[src/rtl/io_pkg.sv]
// Shared IO constants and the per-bit debouncer state encoding.
// Memory-mapped read addresses select which nibble of io_data is returned.
package io_pkg;

    localparam int unsigned IO_WIDTH     = 8;
    localparam logic [15:0] IO_ADDR_LOW  = 16'hFFFD;
    localparam logic [15:0] IO_ADDR_HIGH = 16'hFFFE;

    typedef enum logic {
        ST_STABLE  = 1'b0,
        ST_PENDING = 1'b1
    } db_state_e;

endpackage

[src/rtl/io_input_debouncer_debounce_bit.sv]
// One debounced input bit: synchronizer chain, mismatch counter, two-state FSM
// and registered rise/fall strobes. rise_next/fall_next expose the pulse values
// being loaded so the parent can register its OR-reduction on the same edge.
module debounce_bit
    import io_pkg::*;
#(
    parameter int unsigned DEBOUNCE_COUNT = 50000,
    parameter int unsigned SYNC_STAGES    = 2
) (
    input  logic clock,
    input  logic reset,
    input  logic raw_in,
    output logic stable_out,
    output logic rise_out,
    output logic fall_out,
    output logic rise_next,
    output logic fall_next
);

    localparam int unsigned      CNT_W    = $clog2(DEBOUNCE_COUNT + 1);
    localparam logic [CNT_W-1:0] CNT_ZERO = {CNT_W{1'b0}};
    localparam logic [CNT_W-1:0] CNT_ONE  = {{(CNT_W-1){1'b0}}, 1'b1};
    localparam logic [CNT_W-1:0] CNT_LAST = CNT_W'(DEBOUNCE_COUNT);

    logic [SYNC_STAGES-1:0] sync_q;
    logic [SYNC_STAGES-1:0] sync_d;
    db_state_e              state_q;
    db_state_e              state_d;
    logic [CNT_W-1:0]       cnt_q;
    logic [CNT_W-1:0]       cnt_d;
    logic [CNT_W-1:0]       cnt_inc_s;
    logic                   sync_s;
    logic                   data_q;
    logic                   data_d;
    logic                   rise_q;
    logic                   rise_d;
    logic                   fall_q;
    logic                   fall_d;

    // Stage 0 is the only flop that ever sees raw_in.
    always_comb begin
        sync_d = {sync_q[SYNC_STAGES-2:0], raw_in};
    end

    assign sync_s    = sync_q[SYNC_STAGES-1];
    assign cnt_inc_s = cnt_q + CNT_ONE;

    // The count is the length of the current run of mismatching samples;
    // committing on cnt_inc_s == CNT_LAST also covers DEBOUNCE_COUNT = 1 from STABLE.
    always_comb begin
        state_d = state_q;
        cnt_d   = cnt_q;
        data_d  = data_q;
        rise_d  = 1'b0;
        fall_d  = 1'b0;
        case (state_q)
            ST_STABLE, ST_PENDING: begin
                if (sync_s == data_q) begin
                    state_d = ST_STABLE;
                    cnt_d   = CNT_ZERO;
                end else if (cnt_inc_s == CNT_LAST) begin
                    state_d = ST_STABLE;
                    cnt_d   = CNT_ZERO;
                    data_d  = sync_s;
                    rise_d  = sync_s;
                    fall_d  = ~sync_s;
                end else begin
                    state_d = ST_PENDING;
                    cnt_d   = cnt_inc_s;
                end
            end
            default: begin
                state_d = ST_STABLE;
                cnt_d   = CNT_ZERO;
            end
        endcase
    end

    // State, counter, synchronizer and outputs all clear asynchronously.
    always_ff @(posedge clock or posedge reset) begin
        if (reset) begin
            sync_q  <= {SYNC_STAGES{1'b0}};
            state_q <= ST_STABLE;
            cnt_q   <= CNT_ZERO;
            data_q  <= 1'b0;
            rise_q  <= 1'b0;
            fall_q  <= 1'b0;
        end else begin
            sync_q  <= sync_d;
            state_q <= state_d;
            cnt_q   <= cnt_d;
            data_q  <= data_d;
            rise_q  <= rise_d;
            fall_q  <= fall_d;
        end
    end

    assign stable_out = data_q;
    assign rise_out   = rise_q;
    assign fall_out   = fall_q;
    assign rise_next  = rise_d;
    assign fall_next  = fall_d;

endmodule

[src/rtl/io_input_debouncer.sv]
// WIDTH independent debounced inputs feeding the IO read mux, with per-bit
// edge strobes and a registered any-change flag.
module io_input_debouncer
    import io_pkg::*;
#(
    parameter int unsigned WIDTH          = IO_WIDTH,
    parameter int unsigned DEBOUNCE_COUNT = 50000,
    parameter int unsigned SYNC_STAGES    = 2
) (
    input  logic             clock,
    input  logic             reset,
    input  logic [WIDTH-1:0] raw_in,
    output logic [WIDTH-1:0] io_data,
    output logic [WIDTH-1:0] rise_pulse,
    output logic [WIDTH-1:0] fall_pulse,
    output logic             changed
);

    logic [WIDTH-1:0] rise_next_s;
    logic [WIDTH-1:0] fall_next_s;
    logic             changed_d;
    logic             changed_q;

    for (genvar i = 0; i < WIDTH; i++) begin : g_bit
        debounce_bit #(
            .DEBOUNCE_COUNT (DEBOUNCE_COUNT),
            .SYNC_STAGES    (SYNC_STAGES)
        ) u_bit (
            .clock      (clock),
            .reset      (reset),
            .raw_in     (raw_in[i]),
            .stable_out (io_data[i]),
            .rise_out   (rise_pulse[i]),
            .fall_out   (fall_pulse[i]),
            .rise_next  (rise_next_s[i]),
            .fall_next  (fall_next_s[i])
        );
    end

    // Built from the pulses being loaded so it lines up with them.
    always_comb begin
        changed_d = |(rise_next_s | fall_next_s);
    end

    // Any-change flag register.
    always_ff @(posedge clock or posedge reset) begin
        if (reset) begin
            changed_q <= 1'b0;
        end else begin
            changed_q <= changed_d;
        end
    end

    assign changed = changed_q;

endmodule

[config.mk]
export PLATFORM = ihp-sg13g2
export DESIGN_NAME = io_input_debouncer
export DESIGN_NICKNAME = d
export VERILOG_FILES = /design/src/rtl/io_pkg.sv /design/src/rtl/io_input_debouncer_debounce_bit.sv /design/src/rtl/io_input_debouncer.sv
export SDC_FILE = /design/constraint.sdc
export NUM_CORES = 1
export LEC_CHECK = 0
export BUFFER_PORTS_ARGS = -buffer_cell sg13g2_buf_1
export CAP_MARGIN = 15
export CORE_UTILIZATION = 60
export CTS_CLUSTER_DIAMETER = 120
export DETAILED_ROUTE_END_ITERATION = 6
export HOLD_SLACK_MARGIN = 0.08
export PLACE_DENSITY = 0.83
export SLEW_MARGIN = 10
export SYNTH_ARGS = -nofsm -noshare
export SYNTH_HDL_FRONTEND = slang
export SYNTH_HIERARCHICAL = 1
export SYNTH_SLANG_ARGS = --single-unit
[constraint.sdc]
create_clock -name clock -period 2.6 [get_ports clock]
set_input_delay 0.26 -clock clock [delete_from_list [all_inputs] [get_ports clock]]
set_output_delay 0.26 -clock clock [all_outputs]
set_load 0.02 [all_outputs]
# Word level (Yosys, flattened, before mapping)
# Cells that the tools add are included.
# Widths: inputs -> output; s select.
word_totals:
  register_bits: 169
  input_bits: 10
  output_inout_bits: 25
  elab_cells: 139
op_classes:
  add_sub_neg: 8
  n_eq_ne: 16
  n_mux: 48
  bitwise_logic: 17
  n_reduce_logical: 9
op_table:
  columns: ["cell", "n"]
  rows:
  - ["$mux 16", 16]
  - ["$add 16x1->16 const B", 8]
  - ["$eq 16x16->1 const B", 8]
  - ["$mux 1", 32]
  - ["$not 1->1", 16]
  - ["$reduce_and 2->1", 8]
  - ["$eq 1x1->1", 8]
  - ["$or 8x8->8", 1]
  - ["$reduce_or 8->1", 1]

# Longest topological paths before layout
# Gate-level depths: netlist of run 1.
depth:
  ltp_word: 6
  depth_mapped: 7
  mapped_depth_nobuf: 7

# Cells and area by module
# Netlist of run 1, hierarchy kept.
modules_own_cells:
  columns: ["module", "instances", "cells_each", "area_each_um2", "seq_area_each_um2"]
  rows:
  - ["debounce_bit", 8, 96, 1783.6, 1028.8]
  - ["io_input_debouncer", 1, 7, 141.5, 49.0]

# Worst setup path after synthesis of run 1
# No wires, ideal clock.
synth_path:
  path_type: "reg-to-reg"
  startpoint: "reg g_bit[7].u_bit.cnt_q[2]"
  endpoint: "reg changed_q, in the netlist changed"
  setup_ns: 0.136
  t_arrival_ns: 1.058
  t_required_ns: 2.464
  path_slack_ns: 1.406
  path_stages_with_launch: 8
  path_buffers: 0
  period_less_slack_ns: 1.194
  cell_sequence: "dfrbpq_1 and4_1 a21oi_1 o21ai_1 or2_1 nor3_1 nor4_2 nand4_1"
synth_between:
  elab_chain_len: 6
  word_cells_on_any_way: 8
  cone_classes: "add/sub: 1; eq/ne: 1; mux: 4; bitwise: 1; reduce/logical: 1"
synth_rtl:
  columns: ["element", "line_no", "text"]
  rows:
  - ["start: declaration", "io_input_debouncer_debounce_bit.sv:29", "logic [CNT_W-1:0] cnt_q;"]
  - ["start signal: assignment", "io_input_debouncer_debounce_bit.sv:91", "cnt_q <= cnt_d;"]
  - ["$add 16x1->16", "io_input_debouncer_debounce_bit.sv:46", "assign cnt_inc_s = cnt_q + CNT_ONE;"]
  - ["$eq 16x16->1", "io_input_debouncer_debounce_bit.sv:61", "end else if (cnt_inc_s == CNT_LAST) begin"]
  - ["$mux 1", "io_input_debouncer_debounce_bit.sv:61", null]
  - ["$mux 1", "io_input_debouncer_debounce_bit.sv:58", "if (sync_s == data_q) begin"]
  - ["net fall_next_s[7]", "io_input_debouncer.sv:20", "logic [WIDTH-1:0] fall_next_s;"]
  - ["$or 8x8->8", "io_input_debouncer.sv:42", "changed_d = |(rise_next_s | fall_next_s);"]
  - ["$reduce_or 8->1", "io_input_debouncer.sv:42", null]
  - ["net changed_d", "io_input_debouncer.sv:21", "logic changed_d;"]
  - ["end signal: assignment", "io_input_debouncer.sv:50", "changed_q <= changed_d;"]
  - ["end: declaration", "io_input_debouncer.sv:22", "logic changed_q;"]
# The timed path passes the listed nets, and every way through them passes these cells.
# A chain may end at the register's enable or synchronous reset.

# Final worst setup path of run 1
layout_path:
  startpoint: "reg g_bit[0].u_bit.cnt_q[0]"
  endpoint: "reg changed_q, in the netlist changed"
layout_between:
  elab_chain_len: 6
  word_cells_on_any_way: 8
  cone_classes: "add/sub: 1; eq/ne: 1; mux: 4; bitwise: 1; reduce/logical: 1"
layout_rtl:
  columns: ["element", "line_no", "text"]
  rows:
  - ["start: declaration", "io_input_debouncer_debounce_bit.sv:29", null]
  - ["start signal: assignment", "io_input_debouncer_debounce_bit.sv:91", null]
  - ["$add 16x1->16", "io_input_debouncer_debounce_bit.sv:46", null]
  - ["$eq 16x16->1", "io_input_debouncer_debounce_bit.sv:61", null]
  - ["$mux 1", "io_input_debouncer_debounce_bit.sv:61", null]
  - ["$mux 1", "io_input_debouncer_debounce_bit.sv:58", null]
  - ["net rise_next_s[0]", "io_input_debouncer.sv:19", "logic [WIDTH-1:0] rise_next_s;"]
  - ["$or 8x8->8", "io_input_debouncer.sv:42", null]
  - ["$reduce_or 8->1", "io_input_debouncer.sv:42", null]
  - ["net changed_d", "io_input_debouncer.sv:21", null]
# The timed path passes the listed nets, and every way through them passes these cells.

==> out/results.tsv, run 1 <==
stage	metric	value	unit
outcome	status	complete, but fails checks	
outcome	failing checks	max-fanout violations	
critical_path	Slowest-stage cell, CP	dfrbpq_1	
critical_path	RR Endpoint	changed	
floorplanning	Initial Utilization	61.7	%
sta	max-fanout violation count	1	
worst_hold_path	min-delay worst type	in2async	
critical_path	critical path class	reg2reg	
floorplanning	Cell Rows	40	
run	Max Cap Viol	0	
sta	fin. max-slew vios	0	
pwr	pwr dens	386	nW/µm²
critical_path	nature of the critical path startpoint	register	
critical_path	worst path cell trace	and4_1, and4_1, o21ai_1, or2_1, nor3_1, nor4_2, nand4_1	
floorplanning	Core Area	23400	µm²
grt	largest net degree at the start of global routing	17	
sta	RSZ-0062 raised after global routing	no	
routing	DRC Markers	0	
critical_path	WP buf/inv	0	
place	Routability Congestion	0.486	
routing	DRT antenna net count	0	
sta	fin crit period	1540	ps
critical_path	Worst setup EP type	register	
sta	Slew @ Worst Pin	420	ps
routing	via/cell ratio	6.41	
pwr	total power	6.37	mW
finish	diode count	0	
sta	Max-slew headroom	83.3	%
clocking	Longest Clk Path Bufs	3	
critical_path	Crit Path Max Fanout	6	
grt	vias in the first global route	5875	
clocking	clock sinks	169	
pwr	peak supply drop	4.16	mV
sta	Final Hold Viols	0	
clocking	worst-skew pair later-pin latency	370	ps
grt	GRT overflow	0	
place	port bufs	34	
routing	Routed WL	22300	µm
sta	setup_tns	0	ps
clocking	Worst-path clk slew	30	ps
place	Final HPWL DP	16000	µm
clocking	H-tree lvl count	5	
synthesis	Gate Count Post-Synth	775	
sta	Setup-failing EPs final	0	
clocking	Root Buffer	buf_8	
synthesis	Syn. warnings	11	
grt	initial antenna violation count	0	
critical_path	reg2reg start	g_bit[0].u_bit/cnt_q[0]	
floorplanning	Chip Width	190	µm
critical_path	cell family with most CP delay	simple AND/OR/NAND/NOR gates	
finish	final net count	899	
floorplanning	I/O Pins	35	
synthesis	sequential area share after synthesis	57.5	%
sta	Setup Skew	6.35	ps
grt	gr usage total	8.59	%
clocking	CTS buffer count	49	
synthesis	flops & latches, synth	169	
routing	per-cell routed wire length	24.8	µm
sta	Tcrit/Tclk final	59.1	%
pwr	Pleak	540	nW
synthesis	Synth Area per Inst	18.6	µm²
critical_path	worst r2r path cells	7	
grt	first-pass GRT wire length	37000	µm
critical_path	R2R Setup Slk	1060	ps
floorplanning	die area	36100	µm²
finish	Area Growth Syn to Fin	14.5	%
synthesis	post-synth cell types	23	
clocking	CTS resizes	0	
synthesis	Syn Nets	785	
routing	total number of vias	5739	
routing	Metal4 wire len	567	µm
floorplanning	Die Height	190	µm
critical_path	most frequent CP cell	and4_1	
synthesis	synthesized area	14400	µm²
critical_path	CP required	2850	ps
critical_path	max incr delay on CP	240	ps
routing	WL Metal3	8610	µm
sta	maximum clock rate	651	MHz
finish	fraction of layout cells with a size suffix above 1	8.48	%
routing	Pre-Repair DR Iteration Count	4	
floorplanning	n_taps	0	
clocking	CTS tree	done	
critical_path	CP arrival	1780	ps
routing	DRT Metal2 WL	13100	µm
routing	Initial DRC Count	365	
cell usage after synthesis:
library cell	count	area [µm²]
nand2_1	56	406
a21oi_1	24	218
o21ai_1	24	218
nor4_1	9	98.0
inv_1	57	310
and3_1	16	203
nor2_1	144	1050
nor4_2	11	240
mux2_1	8	145
nor3_2	16	261
xor2_1	40	581
buf_1	8	58.1
nand2b_1	8	72.6
nor3_1	16	145
or2_1	8	72.6
nand3_1	24	218
and4_1	16	232
nand3b_1	8	102
nand4_1	25	272
or4_1	8	116
and2_1	8	72.6
xnor2_1	72	1050
dfrbpq_1	169	8280
metal layers:
metal   part of all wire [%]  global-route usage [%]  up-vias
Metal1                     -                       -     2970
Metal2                    59                    24.1     2661
Metal3                    39                    11.6      108
Metal4                   2.5                  0.0741        0
Metal5                     0                       0        -
worst register-to-register path, stage by stage (launching register included):
cell and delay [ps]:
dfrbpq_1 240, and4_1 240, and4_1 220, o21ai_1 150
or2_1 180, nor3_1 220, nor4_2 110, nand4_1 60
kinds of logic after synthesis:
family                    after synthesis  synth area share (%)
xor gates and xnor gates              112                  11.3
AOI/OAI and AO/OA                      48                  3.02
muxes                                   8                  1.01
buffers and inverters                  65                  2.56
DFF                                   169                  57.5
and+or+nand+nor                       373                  24.7
through the flow:
stage,area [µm²],util (%),cells,hold WS (ps),setup WS [ps]
after floorplan,14400,-,775,184,1410
final,16500,70.6,896,187,1060
after detailed placement,14800,63.4,830,184,1100
after global routing,16500,70.6,896,186,947
after CTS,16500,70.6,896,174,1060
after global placement,14800,63.4,830,184,1160
timing repair:
item | 4_1_cts | 5_1_grt
hold endpoints to repair | 8 | 0
hold buffers | 8 | 0
setup buffers | 0 | 0
layout make-up:
class	instances	area, µm²
Inverter	57	310
Clock buffer	49	1500
Fill cell	983	6880
Clock inverter	9	49.0
Sequential cell	169	8280
Multi-Input combinational cell	541	5760
Timing Repair Buffer	71	588
cells in the final DEF (no fill, tap or decap):
cell type      count
dfrbpq_1         169
nor2_1           144
inv_1             66
or4_1              8
nand2_1           56
o21ai_1           24
and2_1             8
and4_1            16
nand3b_1           8
xnor2_1           72
nand2b_1           8
nor4_1             9
and3_1            16
nand4_1           25
dlygate4sd3_1      8
buf_16            16
a21oi_1           24
mux2_1             8
nand3_1           24
buf_8             33
xor2_1            40
buf_1             63
nor3_1            16
nor4_2            11
nor3_2            16
or2_1              8
where the power goes:
part	switching, mW	internal (mW)	total, mW
logic	0.0707	0.0347	0.105
registers	0.0291	3.56	3.59
clock network	0.842	1.83	2.68
worst max path at each step:
stage | startpoint | end | slack [ps] | cells after the start
after floorplan | g_bit[7].u_bit/cnt_q[2] | changed | 1410 | 7
after global placement | g_bit[0].u_bit/cnt_q[2] | changed | 1160 | 7
after detailed placement | g_bit[0].u_bit/cnt_q[0] | changed | 1100 | 7
after CTS | g_bit[0].u_bit/cnt_q[2] | changed | 1060 | 7
after global routing | g_bit[0].u_bit/cnt_q[2] | changed | 950 | 7
final | g_bit[0].u_bit/cnt_q[0] | changed | 1060 | 7
flip-flops by register name (all words and copies together), names as in the netlist:
| register | count |
|---|---|
| changed | 1 |
| g_bit.u_bit/cnt_q | 128 |
| g_bit.u_bit/fall_out | 8 |
| g_bit.u_bit/rise_out | 8 |
| g_bit.u_bit/stable_out | 8 |
| g_bit.u_bit/sync_q | 16 |
Power figures use the tool's default switching activity.
==> inputs of run 2 (changes only) <==
Clock period 2.6 ns to 1.57 ns, I/O delays scaled along.
==> out/results.tsv, run 2 (synthesis gave the netlist of run 1 again) <==
stage	metric	value	unit
outcome	status	complete, but fails checks	
outcome	failing checks	max-fanout violations	
place	Setup WS pre-CTS	-1.09	ps
finish	commonest non-fill, non-tap cells in the layout	dfrbpq_1, nor2_1, buf_1, xnor2_1, inv_1	
floorplanning	n_taps	0	
floorplanning	Core Area	23400	µm²
sta	Setup Skew	5.03	ps
place	port bufs	34	
critical_path	max incr delay on CP	240	ps
floorplanning	I/O Pins	35	
grt	initial antenna violation count	0	
finish	Biggest register	g_bit.u_bit/cnt_q	
clocking	clock sinks	169	
sta	Final Hold Viols	0	
clocking	H-tree lvl count	5	
clocking	CTS buffer count	49	
sta	Setup-failing EPs final	0	
sta	fin. max-slew vios	0	
place	Final HPWL DP	15900	µm
sta	maximum clock rate	697	MHz
grt	grt Metal4 use	0.0618	%
grt	gr usage total	8.51	%
finish	commonest non-fill, non-tap cell in the layout	dfrbpq_1	
clocking	Longest Clk Path Bufs	3	
pwr	peak supply drop	9.78	mV
grt	grt peak-use layer	Metal2	
routing	DRC Markers	0	
finish	largest registers	g_bit.u_bit/cnt_q x128, g_bit.u_bit/sync_q x16	
place	Routability Congestion	0.476	
critical_path	worst path cell trace	and4_1, a21oi_1, o21ai_1, or2_1, nor3_2, nor4_2, nand4_1	
sta	fin crit period	1430	ps
critical_path	CP required	1800	ps
critical_path	R2R Setup Slk	140	ps
routing	Pre-Repair DR Iteration Count	4	
clocking	Worst-path clk slew	30	ps
routing	via/cell ratio	6.45	
sta	final setup margin	136	ps
finish	max reg flops	128	
finish	diode count	0	
floorplanning	die area	36100	µm²
floorplanning	Cell Rows	40	
grt	first-pass GRT wire length	36800	µm
clocking	Root Buffer	buf_8	
worst_hold_path	min-delay worst type	in2async	
sta	Slew @ Worst Pin	322	ps
routing	DRT antenna net count	0	
clocking	CTS tree	done	
sta	Tcrit/Tclk final	91.3	%
floorplanning	Die Height	190	µm
critical_path	Worst setup EP type	register	
run	Max Cap Viol	0	
finish	Area Growth Syn to Fin	15.4	%
grt	GRT Metal2 Usage	23.4	%
finish	final net count	914	
pwr	Pleak	536	nW
critical_path	CP arrival	1670	ps
critical_path	Slowest-stage cell, CP	dfrbpq_1	
sta	Max-slew headroom	87.1	%
routing	Initial DRC Count	477	
routing	Routed WL	22200	µm
grt	largest net degree at the start of global routing	17	
sta	max-fanout violation count	1	
routing	per-cell routed wire length	24.3	µm
grt	vias in the first global route	5943	
routing	total number of vias	5874	
floorplanning	Initial Utilization	61.7	%
finish	fraction of layout cells with a size suffix above 1	8.78	%
clocking	worst-skew pair later-pin latency	370	ps
grt	GRT overflow	0	
floorplanning	Chip Width	190	µm
grt	Metal3 Track Usage GR	11.9	%
critical_path	nature of the critical path startpoint	register	
pwr	pwr dens	634	nW/µm²
critical_path	Crit Path Max Fanout	6	
critical_path	critical path class	reg2reg	
sta	Hold WS	161	ps
[run 2: layout make-up]
class                           instances  area [µm²]
Clock inverter                          9        49.0
Multi-Input combinational cell        541        5800
Fill cell                             966        6740
Clock buffer                           49        1500
Sequential cell                       169        8280
Timing Repair Buffer                   86         697
Inverter                               57         310
[run 2: final timing paths]
check	end	start	depth (start not counted)
min in group clock	g_bit[7].u_bit/sync_q[1]	g_bit[7].u_bit/sync_q[0]	0
setup reg to reg	changed	g_bit[6].u_bit/cnt_q[0]	7
setup / recovery	changed	g_bit[6].u_bit/cnt_q[0]	7
max in group asynchronous	g_bit[0].u_bit/cnt_q[4]	reset	4
hold reg to reg	g_bit[7].u_bit/sync_q[1]	g_bit[7].u_bit/sync_q[0]	0
hold / removal	g_bit[6].u_bit/sync_q[0]	reset	2
[run 2: metal layers]
layer	routed length, µm	up-vias	part of all wire, %
Metal1	-	2999	-
Metal2	12600	2702	57
Metal3	8800	171	40
Metal4	769	2	3.5
Metal5	12	-	0.054
[run 2: stage by stage]
stage	std cells	TNS (ps)	util, %	instance area, µm²	power, mW
final	911	0	71.2	16600	10.5
after global routing	911	-18.3	71.2	16600	10.8
after CTS	906	0	70.9	16600	10.6
after detailed placement	840	-1.09	63.7	14900	6.15
after global placement	840	0	63.7	14900	6.13
after floorplan	775	0	-	14400	6.08
[run 2: power by group]
part | internal (mW) | switching (mW) | total, mW
Clock | 3.04 | 1.39 | 4.43
Combinational | 0.0578 | 0.116 | 0.174
Sequential | 5.89 | 0.0488 | 5.94
[run 2: worst max-delay path, delay by kind of cell, from the launching register on]
| kind | cells | cell delay (ps) |
|---|---|---|
| and+or+nand+nor | 5 | 770 |
| DFF | 1 | 240 |
| AOI/OAI and AO/OA | 2 | 280 |
[run 2: timing repair]
| action | in CTS | in global routing |
|---|---|---|
| pin swaps | 0 | 4 |
| endpoints found under the hold margin | 8 | 0 |
| setup buffers | 0 | 5 |
| resized for setup | 1 | 3 |
| endpoints found under the setup margin | 1 | 1 |
| hold buffers | 8 | 0 |
==> inputs of run 3 (changes only) <==
Settings changed: ABC_AREA set to 1.
==> out/results.tsv, run 3 <==
stage	metric	value	unit
finish	commonest non-fill, non-tap cell in the layout	buf_1	
clocking	H-tree lvl count	5	
grt	gr usage total	12.6	%
finish	Area Growth Syn to Fin	38.6	%
critical_path	Crit Path Max Fanout	3	
routing	Initial DRC Count	1135	
sta	max-fanout violation count	1	
routing	DRT antenna net count	0	
finish	final net count	1305	
sta	fin. max-slew vios	0	
sta	Slew @ Worst Pin	286	ps
pwr	peak supply drop	8.68	mV
routing	Routed WL	45700	µm
synthesis	Synth area leaders	dfrbpq_1, nor3_1, nor2_1	
critical_path	CP arrival	2450	ps
synthesis	main combinational cell family by area after synthesis	simple AND/OR/NAND/NOR gates	
sta	maximum clock rate	458	MHz
pwr	pwr dens	544	nW/µm²
floorplanning	Initial Utilization	61.7	%
critical_path	nature of the critical path startpoint	register	
finish	fillcell total	615	
critical_path	Worst setup EP type	register	
synthesis	synthesized area	14400	µm²
finish	Biggest register	g_bit.u_bit/cnt_q	
grt	vias in the first global route	7740	
place	dpl cells	1048	
pwr	total power	10.8	mW
routing	per-cell routed wire length	35.1	µm
synthesis	Syn Nets	859	
routing	Pre-Repair DR Iteration Count	5	
clocking	CTS buffer count	49	
sta	Tcrit/Tclk final	139	%
routing	Metal4 wire len	9260	µm
clocking	CTS tree	done	
synthesis	xor and xnor fraction of the mapped netlist area	4.85	%
synthesis	largest area contributor in the netlist	dfrbpq_1	
grt	largest net degree at the start of global routing	17	
grt	GRT overflow	0	
routing	total number of vias	9214	
floorplanning	Chip Width	190	µm
place	Final HPWL DP	16000	µm
sta	RSZ-0062 raised after global routing	yes	
critical_path	CP required	1830	ps
routing	via/cell ratio	7.08	
routing	DRT Metal2 WL	20600	µm
floorplanning	I/O Pins	35	
critical_path	critical path class	reg2reg	
outcome	status	complete, but fails checks	
floorplanning	n_taps	0	
grt	initial antenna violation count	0	
synthesis	ys flop type	dfrbpq_1	
outcome	failing checks	max-fanout violations, negative setup slack	
synthesis	post-synth cell types	20	
pwr	Pleak	408	nW
sta	Final Hold Viols	0	
synthesis	Commonest cells post-synth	dfrbpq_1, nor3_1, nor2_1, nand2_1, inv_1	
synthesis	flops & latches, synth	169	
floorplanning	Cell Rows	40	
finish	commonest non-fill, non-tap cells in the layout	buf_1, dfrbpq_1, inv_1, nor3_2, nor2_1	
clocking	clock sinks	169	
sta	Setup-failing EPs final	87	
synthesis	Gate Count Post-Synth	849	
worst_hold_path	min-delay worst type	reg2reg	
sta	final setup margin	-615	ps
sta	setup_tns	-25920	ps
clocking	Worst-path clk slew	30	ps
routing	DRC Markers	0	
grt	first-pass GRT wire length	52700	µm
place	port bufs	34	
sta	Hold WS	192	ps
sta	Setup Skew	10.3	ps
synthesis	top cell type's share of synthesized area	57.6	%
synthesis	mux contribution to synthesized area	0	%
sta	fin crit period	2190	ps
synthesis	complex-gate fraction of the synthesized area	0.505	%
clocking	worst-skew pair later-pin latency	380	ps
finish	diode count	0	
synthesis	sequential area share after synthesis	57.6	%
run	Max Cap Viol	0	
finish	fraction of layout cells with a size suffix above 1	28.0	%
place	Routability Congestion	0.456	
synthesis	Simple-Gate Fraction of Synth Area	32.4	%
routing	WL Metal3	15800	µm
finish	Post-Layout Cell Count	1302	
finish	max reg flops	128	
synthesis	most numerous cell in the Yosys netlist	dfrbpq_1	
finish	largest registers	g_bit.u_bit/cnt_q x128, g_bit.u_bit/sync_q x16	
clocking	Longest Clk Path Bufs	3	
clocking	Root Buffer	buf_8	
finish	Register Area	8310	µm²
synthesis	Synth Area per Inst	16.9	µm²
finish	footprint of the multi-input gates	6090	µm²
floorplanning	die area	36000	µm²
floorplanning	Core Area	23300	µm²
synthesis	Syn. warnings	11	
sta	Max-slew headroom	88.6	%
floorplanning	Die Height	190	µm
[run 3: metrics by stage]
step,area [µm²],utilization (%),setup slack [ps]
CTS,18700,80.4,-141
global placement,15800,68.0,-99.3
global route,19900,85.5,-690
finish,19900,85.5,-615
floorplan,14400,-,-69.8
detailed placement,15800,68.0,-190
[run 3: logic make-up after synthesis]
| logic type | after synthesis |
|---|---|
| flip-flops | 169 |
| AO/OA/AOI/OAI | 8 |
| AND/OR/NAND/NOR | 511 |
| XOR/XNOR | 48 |
| buffers and inverters | 113 |
[run 3: area by class of cell]
class | count | share of cell area, %
clock buffers | 49 | 7.55
multi-input cells | 567 | 30.6
repair buffers | 411 | 17.1
clock inverters | 9 | 0.246
flip-flops and latches | 169 | 41.7
inverters | 97 | 2.78
[run 3: routing by layer]
layer / GRT usage (%) / part of all wire, % / vias to the layer above
Metal5: 0 / 0.24 / -
Metal4: 2.33 / 20 / 24
Metal3: 16.0 / 34 / 1081
Metal2: 34.4 / 45 / 4350
Metal1: - / - / 3759
[run 3: critical path, stage by stage, from the launching register on]
cell      delay (ps)
dfrbpq_1         220
inv_1             90
nor3_2           100
buf_1            110
nand3_1          130
inv_1            130
nand3_1          160
xnor2_1          170
nand2_2           90
nor2_2           110
nand2_2          100
nor2_2            90
nand2_2          110
nor3_1           210
nor2_2            80
nand2_2           60
nor2_2            50
nand2_2           50
[run 3: path summary, 6_finish.rpt]
kind / from / to / slack (ps) / depth (start not counted)
setup / recovery: g_bit[7].u_bit/cnt_q[3] / changed / -620 / 17
hold / removal: g_bit[4].u_bit/sync_q[0] / g_bit[4].u_bit/sync_q[1] / 190 / 0
setup reg to reg: g_bit[7].u_bit/cnt_q[3] / changed / -620 / 17
hold reg to reg: g_bit[4].u_bit/sync_q[0] / g_bit[4].u_bit/sync_q[1] / 190 / 0
max in group asynchronous: reset / g_bit[0].u_bit/stable_out / 850 / 4
min in group asynchronous: reset / g_bit[4].u_bit/cnt_q[9] / 250 / 2
[run 3: report_power, final]
part / total (mW) / switching, mW / internal (mW)
combinational: 0.244 / 0.173 / 0.0712
clock: 4.67 / 1.63 / 3.05
sequential: 5.91 / 0.0290 / 5.88
[run 3: repair_timing]
action | 4_1_cts | 5_1_grt
pin swaps | 56 | 74
cloned | 0 | 0
hold buffers | 8 | 0
hold endpoints to repair | 8 | 0
resized for setup | 86 | 108
setup buffers | 102 | 125
setup endpoints to repair | 62 | 82
